===== src/rtl/logical_tile_clb_param.sv =====
// Parametrised CLB tile: N_FLE LUT+FF elements, a local crossbar with FLE feedback and a
// serial configuration chain whose load is tracked by a small FSM. Outputs stay at 0 until
// a bitstream of exactly CFG_BITS bits has been shifted in.
module logical_tile_clb_param #(
    parameter int N_FLE = 2,
    parameter int K     = 4,
    parameter int NUM_I = 8
) (
    input  logic             clk,
    input  logic             reset,
    input  logic [NUM_I-1:0] clb_I,
    input  logic             ccff_en,
    input  logic             ccff_head,
    output logic [N_FLE-1:0] clb_O,
    output logic             ccff_tail,
    output logic             cfg_done,
    output logic             cfg_err
);

    localparam int NSRC     = NUM_I + N_FLE;
    localparam int S        = $clog2(NSRC);
    localparam int TW       = 2 ** K;
    localparam int FB       = TW + 1;
    localparam int MUX_BASE = N_FLE * FB;
    localparam int CFG_BITS = N_FLE * FB + N_FLE * K * S;
    localparam int CW       = $clog2(CFG_BITS + 2);

    localparam logic [1:0] ST_UNCFG  = 2'd0;
    localparam logic [1:0] ST_LOAD   = 2'd1;
    localparam logic [1:0] ST_ACTIVE = 2'd2;

    logic [CFG_BITS-1:0] r_cfg;
    logic [N_FLE-1:0]    r_ff;
    logic [1:0]          r_state;
    logic [CW-1:0]       r_count;
    logic                r_err;

    logic [1:0]          w_state_nx;
    logic [CW-1:0]       w_count_nx;
    logic                w_err_nx;
    logic [N_FLE-1:0]    w_lut_out;
    logic [N_FLE-1:0]    w_fle_out;

    // Configuration shift register; shifts whenever enabled, regardless of state.
    always_ff @(posedge clk or negedge reset) begin
        if (!reset) begin
            r_cfg <= '0;
        end else if (ccff_en) begin
            r_cfg <= {r_cfg[CFG_BITS-2:0], ccff_head};
        end
    end

    // Crossbar and LUTs. Feedback between combinational FLEs is resolved by unrolling
    // N_FLE+1 passes: any legal (acyclic) chain settles within N_FLE passes, and the
    // extra pass gives FF-mode LUTs their final inputs. No combinational loop is built.
    always_comb begin
        logic [N_FLE-1:0] w_fb;
        logic [NSRC-1:0]  w_src;
        logic [K-1:0]     w_addr;
        logic [S-1:0]     w_sel;
        logic [TW-1:0]    w_tab;
        w_fb      = '0;
        w_src     = '0;
        w_addr    = '0;
        w_sel     = '0;
        w_tab     = '0;
        w_lut_out = '0;
        for (int j = 0; j < N_FLE; j++) begin
            w_fb[j] = r_cfg[j*FB+TW] & r_ff[j];
        end
        for (int p = 0; p <= N_FLE; p++) begin
            w_src = {w_fb, clb_I};
            for (int j = 0; j < N_FLE; j++) begin
                w_tab = r_cfg[j*FB +: TW];
                for (int k = 0; k < K; k++) begin
                    w_sel     = r_cfg[MUX_BASE + (j*K+k)*S +: S];
                    // Selects beyond the source vector read constant 0.
                    w_addr[k] = (int'(w_sel) < NSRC) ? w_src[w_sel] : 1'b0;
                end
                w_lut_out[j] = w_tab[w_addr];
            end
            for (int j = 0; j < N_FLE; j++) begin
                w_fb[j] = r_cfg[j*FB+TW] ? r_ff[j] : w_lut_out[j];
            end
        end
        w_fle_out = w_fb;
    end

    // FLE flops capture LUT outputs only while active; held clear otherwise.
    always_ff @(posedge clk or negedge reset) begin
        if (!reset) begin
            r_ff <= '0;
        end else if (r_state == ST_ACTIVE) begin
            r_ff <= w_lut_out;
        end else begin
            r_ff <= '0;
        end
    end

    // Load FSM next-state: counts shifted bits and judges the length when enable drops.
    always_comb begin
        w_state_nx = r_state;
        w_count_nx = r_count;
        w_err_nx   = r_err;
        case (r_state)
            ST_UNCFG: begin
                if (ccff_en) begin
                    w_state_nx = ST_LOAD;
                    w_count_nx = CW'(1);
                end
            end
            ST_LOAD: begin
                if (ccff_en) begin
                    if (r_count != CW'(CFG_BITS + 1)) begin
                        w_count_nx = r_count + CW'(1);
                    end
                end else if (r_count == CW'(CFG_BITS)) begin
                    w_state_nx = ST_ACTIVE;
                    w_count_nx = '0;
                    w_err_nx   = 1'b0;
                end else begin
                    w_state_nx = ST_UNCFG;
                    w_count_nx = '0;
                    w_err_nx   = 1'b1;
                end
            end
            ST_ACTIVE: begin
                if (ccff_en) begin
                    w_state_nx = ST_LOAD;
                    w_count_nx = CW'(1);
                end
            end
            default: begin
                w_state_nx = ST_UNCFG;
                w_count_nx = '0;
            end
        endcase
    end

    // Load FSM state registers.
    always_ff @(posedge clk or negedge reset) begin
        if (!reset) begin
            r_state <= ST_UNCFG;
            r_count <= '0;
            r_err   <= 1'b0;
        end else begin
            r_state <= w_state_nx;
            r_count <= w_count_nx;
            r_err   <= w_err_nx;
        end
    end

    assign clb_O     = (r_state == ST_ACTIVE) ? w_fle_out : '0;
    assign ccff_tail = r_cfg[CFG_BITS-1];
    assign cfg_done  = (r_state == ST_ACTIVE);
    assign cfg_err   = r_err;

endmodule

===== config.mk =====
export PLATFORM = ihp-sg13g2
export DESIGN_NAME = logical_tile_clb_param
export DESIGN_NICKNAME = d
export VERILOG_FILES = /design/src/rtl/logical_tile_clb_param.sv
export SDC_FILE = /design/constraint.sdc
export NUM_CORES = 1
export LEC_CHECK = 0
export CAP_MARGIN = 20
export CORE_UTILIZATION = 30
export DETAILED_ROUTE_END_ITERATION = 7
export DONT_BUFFER_PORTS = 1
export GPL_TIMING_DRIVEN = 0
export SYNTH_ARGS = -nofsm -noshare
export SYNTH_HDL_FRONTEND = slang
export SYNTH_SLANG_ARGS = --single-unit
export TNS_END_PERCENT = 50

===== constraint.sdc =====
create_clock -name clk -period 3.7 [get_ports clk]
set_input_delay 0.37 -clock clk [delete_from_list [all_inputs] [get_ports clk]]
set_output_delay 0.37 -clock clk [all_outputs]
set_load 0.02 [all_outputs]

== After elaboration in Yosys (flattened, before gate mapping) ==
Cells that the tools add are included.
Storage, ports and cells
  output and inout bits: 5
  bits in registers: 78
  logic and storage cells: 144
  bits of input ports: 12
Operators by class
  mux-type cells: 101
  bitwise logic cells: 3
  order comparisons: 22
  add/subtract/negate cells: 1
  reductions and logical operators: 5
  equality and inequality tests: 7
Operators with widths (number)
  1-bit binary-select mux with 4-bit select: 30
  4-bit by 5-bit < comparator with 1-bit output (second input constant): 14
  1-bit two-way mux: 61
  4-bit < comparator (second input constant): 8
  7-bit two-way mux: 3
  7-bit one-hot mux with 2 select lines: 1
  2-bit two-way mux: 5
  7-bit by 1-bit adder with 7-bit output (second input constant): 1
  7-bit == test (second input constant): 1
  7-bit inequality test (second input constant): 1
  2-bit AND reduction: 3
  2-bit one-hot mux with 2 select lines: 1
  3-bit inequality test (second input constant): 1
  1-bit bitwise AND: 2
  2-bit by 1-bit == test with 1-bit output (second input constant): 1
  2-bit == test (second input constant): 1
  2-bit logical NOT: 1
  2-bit by 1-bit inequality test with 1-bit output (second input constant): 1
  2-bit inequality test (second input constant): 1
  2-bit OR reduction: 1
  1-bit NOT: 1

== Longest topological paths before layout ==
Gate-level depths: netlist of run 1.
  depth after elaboration: 20
  depth in mapped cells: 23
  gate-level depth less buffers: 17

== Worst setup path after synthesis of run 1 ==
No wires, ideal clock.
  path kind: input to output
  from: input port clb_I[7]
  to: output port clb_O[1]
  buffers on the path: 4
  arrival: 3276 ps
  stages: 21
  path slack: 54 ps
  path through: buf_4 mux4_1 nor2b_1 nor4_2 or2_1 buf_8 mux2_2 a221oi_1 a221oi_1 buf_4 a221oi_1 buf_4 mux2_1 mux4_1 a221oi_1 a221oi_1 nor2_2 mux2_1 mux4_1 nand4_1 nand3_1
On the way
  cells in the longest elaborated chain, start to end: 19
  elaborated cells between the ends (all ways): 76
  those cells by class: mux (76)
Ends and longest elaborated chain
  start: declaration: line 11  | input logic [NUM_I-1:0] clb_I,
  1-bit binary-select mux with 4-bit select: line 78  | w_addr[k] = (int'(w_sel) < NSRC) ? w_src[w_sel] : 1'b0;
  1-bit two-way mux (implied by the code): line 78
  1-bit two-way mux: line 78
  1-bit binary-select mux with 4-bit select: line 80  | w_lut_out[j] = w_tab[w_addr];
  1-bit two-way mux (implied by the code): line 80
  1-bit two-way mux: line 83  | w_fb[j] = r_cfg[j*FB+TW] ? r_ff[j] : w_lut_out[j];
  1-bit binary-select mux with 4-bit select: line 78
  1-bit two-way mux (implied by the code): line 78
  (+3 left out)
  1-bit two-way mux: line 83
  1-bit binary-select mux with 4-bit select: line 78
  1-bit two-way mux (implied by the code): line 78
  1-bit two-way mux: line 78
  1-bit binary-select mux with 4-bit select (*): line 80
  1-bit two-way mux (implied by the code) (*): line 80
  1-bit two-way mux (*): line 83
  2-bit two-way mux (*): line 153  | assign clb_O = (r_state == ST_ACTIVE) ? w_fle_out : '0;
  end: declaration: line 14  | output logic [N_FLE-1:0] clb_O,
Mark *: on every way between the ends. The rest lies on a longest branch, timed or not. The select of a mux whose other input is x is not followed.

== Worst setup path after layout of run 1 ==
  from: register r_cfg[33]
  to: output port clb_O[1]
On the way
  cells in the longest elaborated chain, start to end: 20
  elaborated cells between the ends (all ways): 77
  those cells by class: mux (76); bitwise (1)
Ends and longest elaborated chain
  start: declaration: line 32  | logic [CFG_BITS-1:0] r_cfg;
  start signal: assignment: line 49  | r_cfg <= {r_cfg[CFG_BITS-2:0], ccff_head};
  1-bit bitwise AND: line 69  | w_fb[j] = r_cfg[j*FB+TW] & r_ff[j];
  1-bit binary-select mux with 4-bit select: line 78
  1-bit two-way mux (implied by the code): line 78
  1-bit two-way mux: line 78
  1-bit binary-select mux with 4-bit select: line 80
  1-bit two-way mux (implied by the code): line 80
  1-bit two-way mux: line 83
  1-bit binary-select mux with 4-bit select: line 78
  (+4 left out)
  1-bit two-way mux: line 83
  1-bit binary-select mux with 4-bit select: line 78
  1-bit two-way mux (implied by the code): line 78
  1-bit two-way mux: line 78
  1-bit binary-select mux with 4-bit select: line 80
  1-bit two-way mux (implied by the code): line 80
  1-bit two-way mux (*): line 83
  2-bit two-way mux (*): line 153
Marks and branches as above.

==> metrics.txt, run 1 <==
outcome=finished, violations left; violated checks=max-fanout violations, negative setup slack; Well Taps=0; Buffers on Ports=0; Cell variety after synth=36; crit path kind=register to output pin; worst skew pair latency=0.30 ns; CTS tree=built; Vias/cell=just under 7; antenna cells=0; Worst slew margin=87.5%; CTS max path bufs=2; cell taking the most area after synthesis=dfrbpq_1; fraction of layout instances using a drive strength above 1=14.4%; PD cells=413 nW/um2; r2r startpoint=r_cfg[33]$_DFFE_PN0P_; Worst-path clk slew=~0.030 ns; TritonRoute pass-1 iters=4; Crit Path Max Fanout=8; final hold violation count=0; drt initial violations=286; dpl ws=-0.921 ns; Hold Path Class=input port to asynchronous set/reset pin; commonest cells after routing, fill and taps aside=91 x mux2_1, 84 x buf_1, 74 x dfrbpq_1; largest net degree at the start of global routing=79; r2r setup slk=0.20 ns; Num Clock Sinks=78; wire per inst=30.3 um; DPL Wire Length=13.4 mm; Syn Std Cell Area=9890 um2; DRC=0; Die Wd=between 200 and 250 um; fin nets=~670; period utilization=112%; unrepaired setup endpoints after global routing=yes; simple-gate share of the synthesized area=16.7%; Critical Path Source Type=register; Routed Metal3 length=about 9 mm; R2R depth=25; setup violators final=2; register area=between 3000 and 4000 um2; Mapped Nets=575; Worst Path Required=3.33 ns; antenna violations before repair=0; number of global-route vias before repair=4540; capturing point of the worst reg2reg path=r_ff[1]$_DFF_PN0_; syn_area_per_cell=around 18 um2; std cell rows=47; RePlAce Congestion=0.463; number of I/O pins=17; Synth top area share=38.6%; height of the die=217 um; main combinational cell family by area after synthesis=multiplexers; mux cell area share after synthesis=26.4%; initial core utilization=a little under a third; htree depth=4; f_max=0.241 GHz; GRT overflow=0; first-pass GRT wire length=between 30 and 40 mm; core area=approximately 32000 um2; most common cell after layout, fill and taps aside=mux2_1; Tmin final=4.16 ns; post-synthesis sequential area ratio=38.6%; Metal2 Wirelength=10.2 mm; CTS buffer count=17; Compound-Gate Fraction of Synth Area=9.96%; setup TNS=-0.849 ns; VDD IR-drop max=between 6 and 7 mV; Synth area leaders=dfrbpq_1 39%, mux2_1 17%, mux4_1 8.9%; Metal4 WL post-DR=795 um; root buf cell=buf_8; Syn Inst Count=563; area grow syn2layout=15.2%; critical path endpoint category=output pin; GRT Util Overall=5.54%; Total Power=4700 uW; Clock Skews=0.00873 ns; Worst Tran Pin Value=between 0.3 and 0.4 ns; Setup WS post-layout=-0.457 ns; area of the multi-input gates=roughly 5300 um2; leakage=~1.4 uW; Seq cells post-synth=78; WP data arrival=3.79 ns; xor-xnor portion of the synthesized cell area=0%; DRT Wirelength=roughly 20 mm; Antenna Nets Post-Route=0; Final Max Slew Viols=0; fillcell total=2003; vias=about 4500; max-fanout violation count=1; die footprint=46900 um2; max-cap violations=0; Syn. warnings=1
flip-flops by register name, summed over array words and instances (netlist names):
| name | count |
|---|---|
| r_ff | 2 |
| r_state | 2 |
| r_cfg | 66 |
| cfg_err | 1 |
| r_count | 7 |
worst max-delay path: stages (launching register included):
cell and delay, ns:
dfrbpq_2 0.18, and2_2 0.11, buf_8 0.09, buf_8 0.08
mux2_1 0.11, a221oi_1 0.20, a22oi_1 0.15, buf_1 0.10
buf_1 0.06, buf_1 0.07, buf_1 0.07, o21ai_1 0.07
a21oi_2 0.12, a221oi_1 0.20, buf_4 0.16, mux2_1 0.16
mux4_1 0.22, a221oi_1 0.17, buf_2 0.14, a221oi_1 0.10
nor2_2 0.17, mux2_1 0.20, mux4_1 0.23, nand2_2 0.04
nand3_1 0.27
stage by stage:
stage               cells  cell area, um2  hold WS (ns)  utilization, %
global placement      563            9890         0.273            30.8
global route          653           11400         0.268            35.4
floorplan             563            9890         0.268               -
finish                653           11400         0.201            35.4
detailed placement    582           10000         0.283            31.2
CTS                   640           11200         0.262            34.9
cell type report:
| cell class | count | share of cell area [%] |
|---|---|---|
| Buffer | 49 | 4.80 |
| Clock buffer | 17 | 6.58 |
| Clock inverter | 2 | 0.0956 |
| Inverter | 33 | 1.58 |
| Multi-Input combinational cell | 397 | 46.6 |
| Sequential cell | 78 | 33.6 |
| Timing Repair Buffer | 77 | 6.71 |
cell families after synthesis:
| logic type | Yosys count |
|---|---|
| AND/OR/NAND/NOR | 184 |
| multiplexers | 118 |
| AO/OA/AOI/OAI | 95 |
| buffers and inverters | 88 |
| flip-flops | 78 |
synth_stat cells:
cell type,count
nor2_1,26
nor4_1,3
nor2b_1,9
buf_8,5
mux4_1,23
and2_1,16
buf_2,9
nand4_1,7
nor2_2,2
or2_2,1
or3_1,1
nand3_1,10
nand2b_1,12
dfrbpq_1,78
and3_1,5
nor3_2,2
buf_1,25
mux2_1,91
inv_1,33
a21oi_1,28
nor3_1,22
buf_16,1
and4_1,3
a21o_1,1
nand2_1,50
nor4_2,2
or2_1,6
mux2_2,4
nand2_2,3
a221oi_1,18
o21ai_1,40
and2_2,1
nand3b_1,3
a22oi_1,6
a21oi_2,2
buf_4,15
power breakdown:
group | internal [uW] | switching (uW)
clock | 648 | 284
sequential | 1460 | 146
combinational | 1210 | 948
total | 3320 | 1380
per-layer routing:
layer | part of all wire (%) | vias to the layer above | track usage (%)
Metal1 | - | 2276 | -
Metal2 | 52 | 2117 | 13.5
Metal3 | 44 | 136 | 8.98
Metal4 | 4.0 | 2 | 0.187
Metal5 | 0.010 | - | 0
how the worst max path moves through the flow:
stage	from	endpoint	cells past startpoint
floorplan	clb_I[7]	clb_O[1]	21
global placement	clb_I[7]	clb_O[1]	19
detailed placement	r_cfg[16]$_DFFE_PN0P_	clb_O[1]	21
CTS	r_cfg[16]$_DFFE_PN0P_	clb_O[1]	23
global route	r_cfg[33]$_DFFE_PN0P_	clb_O[1]	22
finish	r_cfg[33]$_DFFE_PN0P_	clb_O[1]	24
repair_timing:
item / in CTS / in global routing
setup buffers: 43 / 16
endpoints found under the setup margin: 4 / 3
pin swaps: 32 / 16
hold buffers: 0 / 0
gates resized for setup: 32 / 10
No activity file was read; power rests on OpenSTA's default activity.
==> inputs of run 2 (changes only) <==
--- a/config.mk
+++ b/config.mk
@@ -13,4 +13,3 @@
 export SYNTH_ARGS = -nofsm -noshare
 export SYNTH_HDL_FRONTEND = slang
 export SYNTH_SLANG_ARGS = --single-unit
-export TNS_END_PERCENT = 50
==> metrics.txt, run 2 (synthesis gave the netlist of run 1 again) <==
Hold Path Class=input port to asynchronous set/reset pin; crit path kind=register to output pin; fin nets=665; Worst-path clk slew=0.03 ns; critical-path cell with the highest stage delay=nand3_1; wire per inst=30.2 um; CP top delay family=multiplexers; most common cell after layout, fill and taps aside=mux2_1; outcome=finished, violations left; Most Frequent Cell on Critical Path=buf_1; clock power share=19.9%; Cell Int Power=about 3300 uW; number of hold buffers added after CTS=0; largest net degree at the start of global routing=roughly 80; capturing point of the worst reg2reg path=r_ff[1]$_DFF_PN0_; Worst slew margin=87.5%; htree depth=4; DPL Wire Length=13.4 mm; Switching Share=roughly 30%; Worst Tran Pin Value=0.314 ns; drt initial violations=approximately 290; CP cell instances=buf_16 > mux4_1 > nand2b_1 > nand4_1 > buf_1 > buf_1 > buf_1 > buf_1 > buf_1 > a221oi_1 > nor4_2 > a21oi_2 > a221oi_1 > buf_4 > mux2_1 > mux4_1 > a221oi_1 > buf_2 > a221oi_1 > nor2_2 > mux2_1 > mux4_1 > nand2_2 > nand3_1; Final Max Slew Viols=0; violated checks=max-fanout violations, negative setup slack; Tmin final=4.17 ns; r2r startpoint=r_cfg[44]$_DFFE_PN0P_; f_max=0.240 GHz; height of the die=between 200 and 250 um; P_sw=1370 uW; Num Clock Sinks=78; Well Taps=0; dpl ws=-0.921 ns; critical path's largest stage delay=between 0.2 and 0.3 ns; std cell rows=47; antenna violations before repair=0; final hold violation count=0; Critical Path Source Type=register; initial core utilization=between 30% and 40%; worst skew pair latency=~0.30 ns; R2R depth=25; fraction of layout instances using a drive strength above 1=14.4%; CTS buffer count=17; VDD IR-drop max=6.63 mV; Metal2 Wirelength=10.1 mm; design area=11400 um2; leakage=1.38 uW; non-filler instance count after layout=653; Die Wd=217 um; GRT overflow=0; GRT Util Overall=5.54%; fillcell total=2003; Vias/cell=6.95; Crit Path Max Fanout=7; unrepaired setup endpoints after global routing=yes; TritonRoute pass-1 iters=4; Routed Metal3 length=8.84 mm; number of global-route vias before repair=between 4000 and 5000; area grow syn2layout=15.2%; commonest cells after routing, fill and taps aside=91 x mux2_1, 84 x buf_1, 74 x dfrbpq_1; number of I/O pins=17; Setup WS post-layout=-0.475 ns; Flop pwr share=34.2%; setup violators final=2; r2r setup slk=around 0.18 ns; CTS tree=built; max-cap violations=0; Largest register FFs=66; highest routed layer=Metal4; Final Hold Slack=a little over 0.2 ns; Buffers on Ports=0; CTS max path bufs=2; Metal4 WL post-DR=816 um; Area after DPL=10000 um2; core area=~32000 um2; root buf cell=buf_8; period utilization=113%; DRC=0; DRT Wirelength=19.7 mm; antenna cells=0; Buf/Inv on CP=8; Antenna Nets Post-Route=0; max-fanout violation count=1; Clock Skews=0.00875 ns; first-pass GRT wire length=approximately 30 mm; Largest Register=r_cfg; RePlAce Congestion=between 0.4 and 0.5; placed cell count=582; Worst Path Required=3.33 ns; Largest regs=r_cfg (66), r_count (7); die footprint=between 40000 and 50000 um2; PD cells=412 nW/um2; Gate power share=46.0%; vias=4537; critical path endpoint category=output pin; setup TNS=-0.861 ns; WP data arrival=between 3 and 4 ns
## run 2: metal layers
layer | track usage [%] | vias to the layer above
Metal5 | 0 | -
Metal4 | 0.187 | 0
Metal3 | 8.98 | 146
Metal2 | 13.5 | 2111
Metal1 | - | 2280
## run 2: layout make-up
type                       count  area, um2  area share, %
multi-input combinational    397       5310           46.6
sequential                    78       3830           33.6
timing repair buffer          77        764           6.71
clock buffer                  17        749           6.58
buffer                        49        546           4.80
inverter                      33        180           1.58
clock inverter                 2       10.9         0.0956
## run 2: per-stage QoR
step,util (%),power [uW]
floorplan,-,3110
global placement,30.8,3440
detailed placement,31.2,3460
CTS,34.9,4600
global route,35.4,4920
finish,35.4,4700
## run 2: worst max path at each step
stage                                from  cells after the start        to  slack [ns]
floorplan                        clb_I[7]                     21  clb_O[1]        0.05
detailed placement  r_cfg[16]$_DFFE_PN0P_                     21  clb_O[1]       -0.92
finish              r_cfg[44]$_DFFE_PN0P_                     24  clb_O[1]       -0.47
CTS                 r_cfg[16]$_DFFE_PN0P_                     23  clb_O[1]       -0.44
global route        r_cfg[33]$_DFFE_PN0P_                     22  clb_O[1]       -0.68
global placement                 clb_I[7]                     19  clb_O[1]       -0.75
## run 2: timing repair
item                                    4_1_cts  5_1_grt
pin swaps                                    32       16
resized for setup                            32       10
setup buffers                                43       16
endpoints found under the setup margin        4        3
## run 2: power by group through the flow
stage | registers, uW | logic, uW | clock network (uW)
after floorplan | 1560 | 1550 | 0
after global placement | 1600 | 1830 | 0
after detailed placement | 1610 | 1850 | 0
after CTS | 1600 | 2060 | 947
after global routing | 1630 | 2300 | 981
final | 1610 | 2160 | 933
==> inputs of run 3 (changes only) <==
--- a/config.mk
+++ b/config.mk
@@ -5,6 +5,7 @@
 export SDC_FILE = /design/constraint.sdc
 export NUM_CORES = 1
 export LEC_CHECK = 0
+export ABC_AREA = 1
 export CAP_MARGIN = 20
 export CORE_UTILIZATION = 30
 export DETAILED_ROUTE_END_ITERATION = 7
==> metrics.txt, run 3 <==
outcome=finished, violations left; violated checks=max-fanout violations, negative setup slack; r2r setup slk=0.51 ns; Synth top area share=38.9%; drt initial violations=366; TritonRoute pass-1 iters=4; Compound-Gate Fraction of Synth Area=13.3%; die footprint=roughly 47000 um2; Clock Skews=0.0109 ns; Die Wd=roughly 220 um; Primary FF master, synth=dfrbpq_1; WP data arrival=3.40 ns; std cell rows=47; initial core utilization=30.6%; GRT Util Overall=approximately 6.5%; period utilization=102%; CTS max path bufs=2; register area=approximately 3800 um2; root buf cell=buf_8; syn_area_per_cell=12.1 um2; Final Max Slew Viols=0; Buffers on Ports=0; height of the die=216 um; antenna violations before repair=0; Syn. warnings=1; setup violators final=2; Well Taps=0; DRC=0; first-pass GRT wire length=34.9 mm; core area=32100 um2; Total Power=3520 uW; antenna cells=0; vias=about 6000; Crit Path Max Fanout=8; final hold violation count=0; Mapped Nets=824; Worst Path Required=3.33 ns; fin nets=938; xor-xnor portion of the synthesized cell area=0%; Largest regs=r_cfg (66), r_count (7); Largest register FFs=66; Synth area leaders=dfrbpq_1 39%, nand2_1 15%, nand3_1 14%; Worst-path clk slew=0.03 ns; commonest cells after routing, fill and taps aside=185 x nand2_1, 153 x nand3_1, 105 x o21ai_1; max-fanout violation count=1; f_max=0.265 GHz; leakage=1.33 uW; VDD IR-drop max=11.1 mV; fillcell total=2126; Critical Path Source Type=register; Post-synth top cells=204 x nand2_1, 153 x nand3_1, 106 x inv_1; PD cells=303 nW/um2; simple-gate share of the synthesized area=37.3%; Vias/cell=6.29; most common cell in the netlist=nand2_1; Num Clock Sinks=78; Metal2 Wirelength=10.5 mm; Worst Tran Pin Value=0.530 ns; DRT Wirelength=22.2 mm; Syn Inst Count=812; Setup WS post-layout=-0.0690 ns; htree depth=4; CTS buffer count=17; Routed Metal3 length=10.2 mm; worst skew pair latency=0.30 ns; critical path endpoint category=output pin; crit path kind=register to output pin; Tmin final=3.77 ns; number of global-route vias before repair=5612; DPL Wire Length=15.7 mm; critical path's largest stage delay=0.19 ns; setup TNS=-0.107 ns; wire per inst=24.0 um; largest net degree at the start of global routing=79; GRT overflow=0; number of I/O pins=17; critical-path cell with the highest stage delay=dfrbpq_1; number of hold buffers added after CTS=0; Worst slew margin=78.8%; Antenna Nets Post-Route=0; Hold Path Class=input port to asynchronous set/reset pin; area of the multi-input gates=5080 um2; mux cell area share after synthesis=0%; Syn Std Cell Area=9820 um2; most common cell after layout, fill and taps aside=nand2_1; RePlAce Congestion=0.503; Metal4 WL post-DR=1.55 mm; unrepaired setup endpoints after global routing=yes; fraction of layout instances using a drive strength above 1=12.4%; main combinational cell family by area after synthesis=simple AND/OR/NAND/NOR gates; post-synthesis sequential area ratio=38.9%; Largest Register=r_cfg; area grow syn2layout=18.1%; cell taking the most area after synthesis=dfrbpq_1; Cell variety after synth=24; max-cap violations=0; CTS tree=built; Seq cells post-synth=78
## run 3: per-layer routing
layer / vias to the layer above / share of wire (%) / GRT usage, %
Metal2: 2639 / 47 / 15.0
Metal1: 2940 / - / -
Metal3: 248 / 46 / 10.9
Metal4: 0 / 7.0 / 0.446
Metal5: - / 0 / 0
## run 3: timing repair
| action | in CTS | in global routing |
|---|---|---|
| setup buffers | 68 | 16 |
| resized for setup | 39 | 24 |
| pin swaps | 28 | 31 |
| endpoints found under the setup margin | 2 | 3 |
## run 3: through the flow
stage                     instances  area, um2  hold slack [ns]  utilization (%)  worst slack, ns
after floorplan                 812       9820            0.268                -            0.658
after global placement          812       9820            0.273             30.6          -0.0591
after detailed placement        836       9990            0.277             31.2           -0.444
after CTS                       920      11400            0.149             35.6         0.000951
after global routing            926      11600            0.145             36.2           -0.384
final                           926      11600            0.172             36.2          -0.0690
## run 3: critical path, delay by kind of cell (launching register included)
family / cells / cell delay (ns)
AO/OA/AOI/OAI: 2 / 0.14
buffers and inverters: 7 / 0.64
flip-flops: 1 / 0.19
AND/OR/NAND/NOR: 25 / 2.14
## run 3: cell type report
cell class                 instances  area share, %
multi-input combinational        584           43.8
sequential                        78           33.0
timing repair buffer              96           7.68
clock buffer                      17           6.46
inverter                         112           5.60
buffer                            37           3.40
clock inverter                     2         0.0939
## run 3: kinds of logic (layout without fill, tap and decap cells)
| group | Yosys count | after routing |
|---|---|---|
| buffers and inverters | 150 | 264 |
| and+or+nand+nor | 441 | 441 |
| DFF | 78 | 78 |
| AOI/OAI and AO/OA | 143 | 143 |
## run 3: path summary, 6_finish.rpt
path | startpoint | end | depth (start not counted)
min in group clk | ccff_head | r_cfg[0]$_DFFE_PN0P_ | 2
hold reg to reg | r_cfg[37]$_DFFE_PN0P_ | r_cfg[38]$_DFFE_PN0P_ | 2
max in group asynchronous | reset | r_cfg[21]$_DFFE_PN0P_ | 0
setup reg to reg | r_cfg[44]$_DFFE_PN0P_ | r_ff[0]$_DFF_PN0_ | 37
setup / recovery | r_cfg[33]$_DFFE_PN0P_ | clb_O[1] | 34
hold / removal | reset | r_count[0]$_DFFE_PN0P_ | 0
## run 3: where the power goes
part           switching, uW  internal (uW)
clock network            284            648
logic                    711            514
registers               64.9           1290
